## config.mk

```make
export PLATFORM = ihp-sg13g2
export DESIGN_NAME = gs_div_fixup_flat
export DESIGN_NICKNAME = d
export VERILOG_FILES = /design/src/rtl/gs_div_fixup_pkg.sv /design/src/rtl/gs_div_fixup_if.sv /design/src/rtl/gs_div_fixup.sv /design/src/flat_wrapper.sv
export SDC_FILE = /design/constraint.sdc
export NUM_CORES = 2
export LEC_CHECK = 0
export BUFFER_PORTS_ARGS = -buffer_cell sg13g2_buf_2
export CELL_PAD_IN_SITES_DETAIL_PLACEMENT = 0
export CELL_PAD_IN_SITES_GLOBAL_PLACEMENT = 1
export CORE_UTILIZATION = 54
export DETAILED_ROUTE_END_ITERATION = 7
export PLACE_DENSITY_LB_ADDON = 0.1
export SLEW_MARGIN = 15
export SYNTH_ARGS = -nofsm -noshare
export SYNTH_HDL_FRONTEND = slang
export SYNTH_SLANG_ARGS = --single-unit
```

## constraint.sdc

```tcl
create_clock -name clk -period 11.2 [get_ports clk]
set_input_delay 0.56 -clock clk [delete_from_list [all_inputs] [get_ports clk]]
set_output_delay 0.56 -clock clk [all_outputs]
set_load 0.005 [all_outputs]
```

## src/rtl/gs_div_fixup_pkg.sv

```systemverilog
// +----------------------------------------------------------------------+
// | gs_div_fixup_pkg : shared widths, limits and FSM encoding             |
// | Revision: 1.0                                                          |
// +----------------------------------------------------------------------+
`default_nettype none

package gs_div_fixup_pkg;

  localparam int I_BITS  = 32;
  localparam int F_BITS  = 40;
  localparam int T_BITS  = I_BITS + F_BITS;
  localparam int MAX_FIX = 3;
  localparam int RW      = 2 * I_BITS + 2;
  localparam int CNT_W   = $clog2(MAX_FIX + 1);

  typedef enum logic [1:0] {
    ST_IDLE = 2'd0,
    ST_MUL  = 2'd1,
    ST_CHK  = 2'd2,
    ST_OUT  = 2'd3
  } state_t;

endpackage

`default_nettype wire

```

## src/rtl/gs_div_fixup_if.sv

```systemverilog
// +----------------------------------------------------------------------+
// | gs_div_fixup_if : divider-side capture inputs and result handshake    |
// | Revision: 1.0                                                          |
// +----------------------------------------------------------------------+
`default_nettype none

interface gs_div_fixup_if;
  import gs_div_fixup_pkg::*;

  logic              div_done;
  logic [T_BITS-1:0] div_n;
  logic [T_BITS-1:0] div_d;
  logic [T_BITS-1:0] div_q;
  logic              busy;
  logic              out_valid;
  logic              out_ready;
  logic [I_BITS-1:0] quot;
  logic [I_BITS-1:0] rem;
  logic              dz;
  logic              err;

  modport master (
    output div_done, div_n, div_d, div_q, out_ready,
    input  busy, out_valid, quot, rem, dz, err
  );

  modport slave (
    input  div_done, div_n, div_d, div_q, out_ready,
    output busy, out_valid, quot, rem, dz, err
  );

endinterface

`default_nettype wire

```

## src/rtl/gs_div_fixup.sv

```systemverilog
// +----------------------------------------------------------------------+
// | gs_div_fixup : exact integer quotient/remainder from Goldschmidt q    |
// | Revision: 1.0                                                          |
// +----------------------------------------------------------------------+
`default_nettype none

module gs_div_fixup
  import gs_div_fixup_pkg::*;
(
  input  logic          clk,
  input  logic          rst,
  gs_div_fixup_if.slave bus
);

  state_t            r_state;
  logic              r_done_q;
  logic [I_BITS-1:0] r_n;
  logic [I_BITS-1:0] r_d;
  logic [I_BITS:0]   r_q;
  logic signed [RW-1:0] r_r;
  logic [CNT_W-1:0]  r_cnt;
  logic              r_busy;
  logic              r_valid;
  logic [I_BITS-1:0] r_quot;
  logic [I_BITS-1:0] r_rem;
  logic              r_dz;
  logic              r_err;

  logic [I_BITS-1:0]    w_n;
  logic [I_BITS-1:0]    w_d;
  logic [I_BITS-1:0]    w_q0;
  logic                 w_start;
  logic [2*I_BITS:0]    w_prod;
  logic signed [RW-1:0] w_r_mul;
  logic signed [RW-1:0] w_d_ext;
  logic                 w_unused_frac;

  assign w_n  = bus.div_n[T_BITS-1:F_BITS];
  assign w_d  = bus.div_d[T_BITS-1:F_BITS];
  assign w_q0 = bus.div_q[T_BITS-1:F_BITS];
  assign w_unused_frac = ^{bus.div_n[F_BITS-1:0], bus.div_d[F_BITS-1:0],
                           bus.div_q[F_BITS-1:0]};

  // Only a fresh rising edge of done starts work; edges while busy are dropped.
  assign w_start = bus.div_done & ~r_done_q & (r_state == ST_IDLE);

  assign w_prod  = {{I_BITS{1'b0}}, r_q} * {{(I_BITS + 1){1'b0}}, r_d};
  assign w_r_mul = $signed({{(I_BITS + 2){1'b0}}, r_n}) - $signed({1'b0, w_prod});
  assign w_d_ext = $signed({{(I_BITS + 2){1'b0}}, r_d});

  always_ff @(posedge clk or posedge rst) begin
    if (rst) begin
      r_state  <= ST_IDLE;
      r_done_q <= 1'b0;
      r_n      <= '0;
      r_d      <= '0;
      r_q      <= '0;
      r_r      <= '0;
      r_cnt    <= '0;
      r_busy   <= 1'b0;
      r_valid  <= 1'b0;
      r_quot   <= '0;
      r_rem    <= '0;
      r_dz     <= 1'b0;
      r_err    <= 1'b0;
    end else begin
      r_done_q <= bus.div_done;
      case (r_state)
        ST_IDLE: begin
          if (w_start) begin
            r_n    <= w_n;
            r_d    <= w_d;
            r_q    <= {1'b0, w_q0};
            r_cnt  <= '0;
            r_dz   <= 1'b0;
            r_err  <= 1'b0;
            r_busy <= 1'b1;
            if (w_d == '0) begin
              r_quot  <= '1;
              r_rem   <= w_n;
              r_dz    <= 1'b1;
              r_valid <= 1'b1;
              r_state <= ST_OUT;
            end else begin
              r_state <= ST_MUL;
            end
          end
        end
        ST_MUL: begin
          r_r     <= w_r_mul;
          r_state <= ST_CHK;
        end
        ST_CHK: begin
          if (r_cnt == CNT_W'(MAX_FIX)) begin
            r_err   <= 1'b1;
            r_valid <= 1'b1;
            r_state <= ST_OUT;
          end else if (r_r[RW-1]) begin
            // Decrementing from zero wraps q; flag it so it survives later +1 steps.
            if (r_q == '0) begin
              r_err <= 1'b1;
            end
            r_q   <= r_q - (I_BITS + 1)'(1);
            r_r   <= r_r + w_d_ext;
            r_cnt <= r_cnt + CNT_W'(1);
          end else if (r_r >= w_d_ext) begin
            r_q   <= r_q + (I_BITS + 1)'(1);
            r_r   <= r_r - w_d_ext;
            r_cnt <= r_cnt + CNT_W'(1);
          end else begin
            r_quot  <= r_q[I_BITS-1:0];
            r_rem   <= r_r[I_BITS-1:0];
            r_err   <= r_err | r_q[I_BITS];
            r_valid <= 1'b1;
            r_state <= ST_OUT;
          end
        end
        ST_OUT: begin
          if (bus.out_ready) begin
            r_valid <= 1'b0;
            r_busy  <= 1'b0;
            r_state <= ST_IDLE;
          end
        end
        default: begin
          r_state <= ST_IDLE;
        end
      endcase
    end
  end

  assign bus.busy      = r_busy;
  assign bus.out_valid = r_valid;
  assign bus.quot      = r_quot;
  assign bus.rem       = r_rem;
  assign bus.dz        = r_dz;
  assign bus.err       = r_err;

endmodule

`default_nettype wire

```

## src/flat_wrapper.sv

```systemverilog
// flat-port wrapper written by rule: the top's interface ports become plain ports
module gs_div_fixup_flat import gs_div_fixup_pkg::*;
  (clk, rst, bus_div_done, bus_div_n, bus_div_d, bus_div_q, bus_out_ready, bus_busy, bus_out_valid, bus_quot, bus_rem, bus_dz, bus_err);
  gs_div_fixup_if bus_i ();
  input  logic clk;
  input  logic rst;
  input wire logic [$bits(bus_i.div_done)-1:0] bus_div_done;
  input wire logic [$bits(bus_i.div_n)-1:0] bus_div_n;
  input wire logic [$bits(bus_i.div_d)-1:0] bus_div_d;
  input wire logic [$bits(bus_i.div_q)-1:0] bus_div_q;
  input wire logic [$bits(bus_i.out_ready)-1:0] bus_out_ready;
  output wire logic [$bits(bus_i.busy)-1:0] bus_busy;
  output wire logic [$bits(bus_i.out_valid)-1:0] bus_out_valid;
  output wire logic [$bits(bus_i.quot)-1:0] bus_quot;
  output wire logic [$bits(bus_i.rem)-1:0] bus_rem;
  output wire logic [$bits(bus_i.dz)-1:0] bus_dz;
  output wire logic [$bits(bus_i.err)-1:0] bus_err;
  assign bus_i.div_done = bus_div_done;
  assign bus_i.div_n = bus_div_n;
  assign bus_i.div_d = bus_div_d;
  assign bus_i.div_q = bus_div_q;
  assign bus_i.out_ready = bus_out_ready;
  assign bus_busy = bus_i.busy;
  assign bus_out_valid = bus_i.out_valid;
  assign bus_quot = bus_i.quot;
  assign bus_rem = bus_i.rem;
  assign bus_dz = bus_i.dz;
  assign bus_err = bus_i.err;
  gs_div_fixup u_core (.clk(clk), .rst(rst), .bus(bus_i));
endmodule
```

==> impl_metrics.toml <==
[grt]
gr-total-overflow = 0
grt_pass1_wl_um = 467400
grt_use_total = 0.1442
grt_max_degree = 9
antenna_found_initial = 6
grt_pass1_vias = 67866

[yosys]
synth_warnings = 1
synth_nets = 11480
synthTopCellsByCount = "1,811 x nand2_1, 1,620 x xnor2_1, 1,129 x o21ai_1"
synth_ff_type = "dfrbpq_1"
mappedNetlistArea_sq_um = 127100
syn_inst = 11260
yosys.area.top_type_share = 0.1851
synth_seq_cells = 236
synth_cell_types = 41
synth.largest_area_cell = "xnor2_1"
synth_most_common_cell = "nand2_1"
ys_seq_area_frac = 0.09098
synth_area_leaders = "xnor2_1 19%, nand2_1 10%, dfrbpq_1 9.1%, o21ai_1 8.1%, a21oi_1 5.2%"
synth_area_per_cell_sq_um = 11.29

[setup_path]
slowest_stage = "nand4_1"
r2r_start = "u_core.r_q[5]$_DFFE_PP0P_"
critPathArrivalTime_ns = 7.85
worst_setup_path_start_kind = "register"
cp_max_fo = 8
max_stage_delay_ns = 0.51
cp_common_cell = "buf_1"
timing_worst_setup_path_type = "reg2reg"
worstSetupStartpoint = "u_core.r_q[5]$_DFFE_PP0P_"
worstPathRequired_ns = 11.33
worst_setup_path_end_kind = "register"

[cts]
cts_resized = 0
clock-sinks = 236
htreeDepth = 3
clk_latency_ns = 0.28
ctsHoldBuffers = 0
post-cts-setup-buffer-count = 0
cts_max_path_buffers = 3
cts.clk_slew.worst_paths_ns = 0.03
cts_buffers = 39
cts_tree = "built"
cts_root_buffer = "buf_16"

[timing]
hold_viol = 0
finalClockSkew_ns = 0.01703
tightestPinTransition_ns = 0.7472
clock.fmax_mhz = 129.5
finalCriticalPeriod_ns = 7.722
post-route-period-util = 0.6894
drv_fanout = 0
max_slew_margin = 0.7020
setup_viol = 0
rsz0062_at_grt = "false"
slew_viol_final = 0
fin_setup_tns_ns = 0

[final_layout]
n_antenna_cell = 0
syn2layout_area_growth_pct = -6.372
post-route-util = 0.5113
layoutNonFillerInstCount = 10913
fin_area_sq_um = 119000
fill_cells = 14790
drive_gt1_frac = 0.02685
nets = 11132

[placement]
place.port_buffers = 167
hpwl_um = 270000
gp_congestion = 0.5728
dpl-instance-area_sq_um = 117100
dpl.cell_count = 10871

[route]
drt_pass1_iterations = 6
vias_per_cell = 6.622
drtIter0Drc = 4722
via_count = 72267
drt-total-wl_um = 315400
ant_nets = 0
route.detailed.drc = 0
drt-wirelength-per-cell_um = 28.90

[floorplan]
num_tap_cells = 0
start_util = 0.5461
fp.dieW_um = 520.1
dieArea_sq_um = 270500
core-area_sq_um = 232700
num_rows = 127
io_pins = 288
dieHeight_um = 520.1

[hold_path]
hp-start = "u_core.bus.rem[7]$_DFFE_PP0P_"
hold_path.class = "reg2reg"

[outcome]
status = "finished, final reports clean"

[run]
max_cap_violations = 0
path summary, 6_finish.rpt:
kind	depth (start not counted)	slack [ns]	end
max in group asynchronous	8	8.89	u_core.r_d[22]$_DFFE_PP0P_
min	2	0.29	u_core.bus.rem[7]$_DFFE_PP0P_
min in group asynchronous	2	0.66	u_core.bus.rem[20]$_DFFE_PP0P_
min reg2reg	2	0.29	u_core.bus.rem[7]$_DFFE_PP0P_
max	35	3.48	u_core.r_r[61]$_DFFE_PP0P_
max reg2reg	35	3.48	u_core.r_r[61]$_DFFE_PP0P_
placed cells by master (no fill, tap or decap), types with 3 or more instances in the layout:
master | Yosys | final
nor3_1 | 182 | 182
or2_1 | 187 | 187
xnor2_1 | 1620 | 1620
buf_16 | 33 | 41
nand2_2 | 28 | 28
a22oi_1 | 384 | 384
o21ai_1 | 1129 | 1129
and3_1 | 80 | 80
or4_1 | 20 | 20
nor2_2 | 5 | 5
nor4_1 | 65 | 65
buf_1 | 708 | 898
nand2b_1 | 195 | 195
nand2_1 | 1811 | 1811
a21oi_2 | 32 | 32
inv_1 | 279 | 279
nand3b_1 | 36 | 36
a21oi_1 | 734 | 734
a21o_1 | 268 | 268
nor4_2 | 3 | 3
dfrbpq_1 | 236 | 236
nand3_1 | 233 | 233
nor2_1 | 787 | 787
and4_1 | 32 | 32
and3_2 | 3 | 3
buf_2 | 271 | 168
nor3_2 | 8 | 8
nor2b_1 | 138 | 138
xor2_1 | 418 | 418
a221oi_1 | 119 | 119
and2_1 | 242 | 242
or3_1 | 81 | 81
mux2_1 | 99 | 99
nand4_1 | 346 | 346
worst max-delay path, delay by kind of cell (launching register included):
kind,cells,cell delay (ns)
AO/OA/AOI/OAI,13,2.73
multiplexers,1,0.17
flip-flops,1,0.22
AND/OR/NAND/NOR,4,0.91
XOR/XNOR,9,1.80
buffers and inverters,8,1.70
metrics by stage:
stage                     hold slack [ns]  setup WS (ns)
final                              0.2861          3.478
after floorplan                    0.2618          6.441
after global routing               0.2958          2.818
after CTS                          0.2840          3.546
after detailed placement           0.2772          3.621
after global placement             0.2718          3.694
layout make-up:
class                      count  area, sq um  share of cell area
clock buffer                  41         1860             0.01563
clock inverter                 1        10.89          0.00009149
inverter                     280         1526             0.01282
multi-input combinational   9289        95990              0.8067
sequential                   236        11560             0.09716
timing repair buffer        1066         8041             0.06758
sequential cells by signal, summed over array words and instances (netlist names):
register	flops
u_core.r_d	32
u_core.bus.err	1
u_core.r_cnt	2
u_core.bus.dz	1
u_core.r_q	33
u_core.bus.busy	1
u_core.bus.out_valid	1
u_core.bus.quot	32
u_core.r_done_q	1
u_core.r_r	66
u_core.r_state	2
u_core.bus.rem	32
u_core.r_n	32
cell families after synthesis:
family	count (synthesis)	synth area share
flops	236	0.09098
compound gates	2666	0.2098
simple gates	4485	0.2982
mux	100	0.01444
xor+xnor	2038	0.2328
buf+inv	1735	0.1537
metal layers:
metal,vias up,wire length [um],global-route usage
Metal5,-,421,0.00001246
Metal4,51,17070,0.007656
Metal3,2243,156700,0.2631
Metal2,33255,141200,0.3093
Metal1,36718,-,-
Power is not shown: default switching activity piles up to over one toggle a cycle in this logic, so the estimate is an artifact.
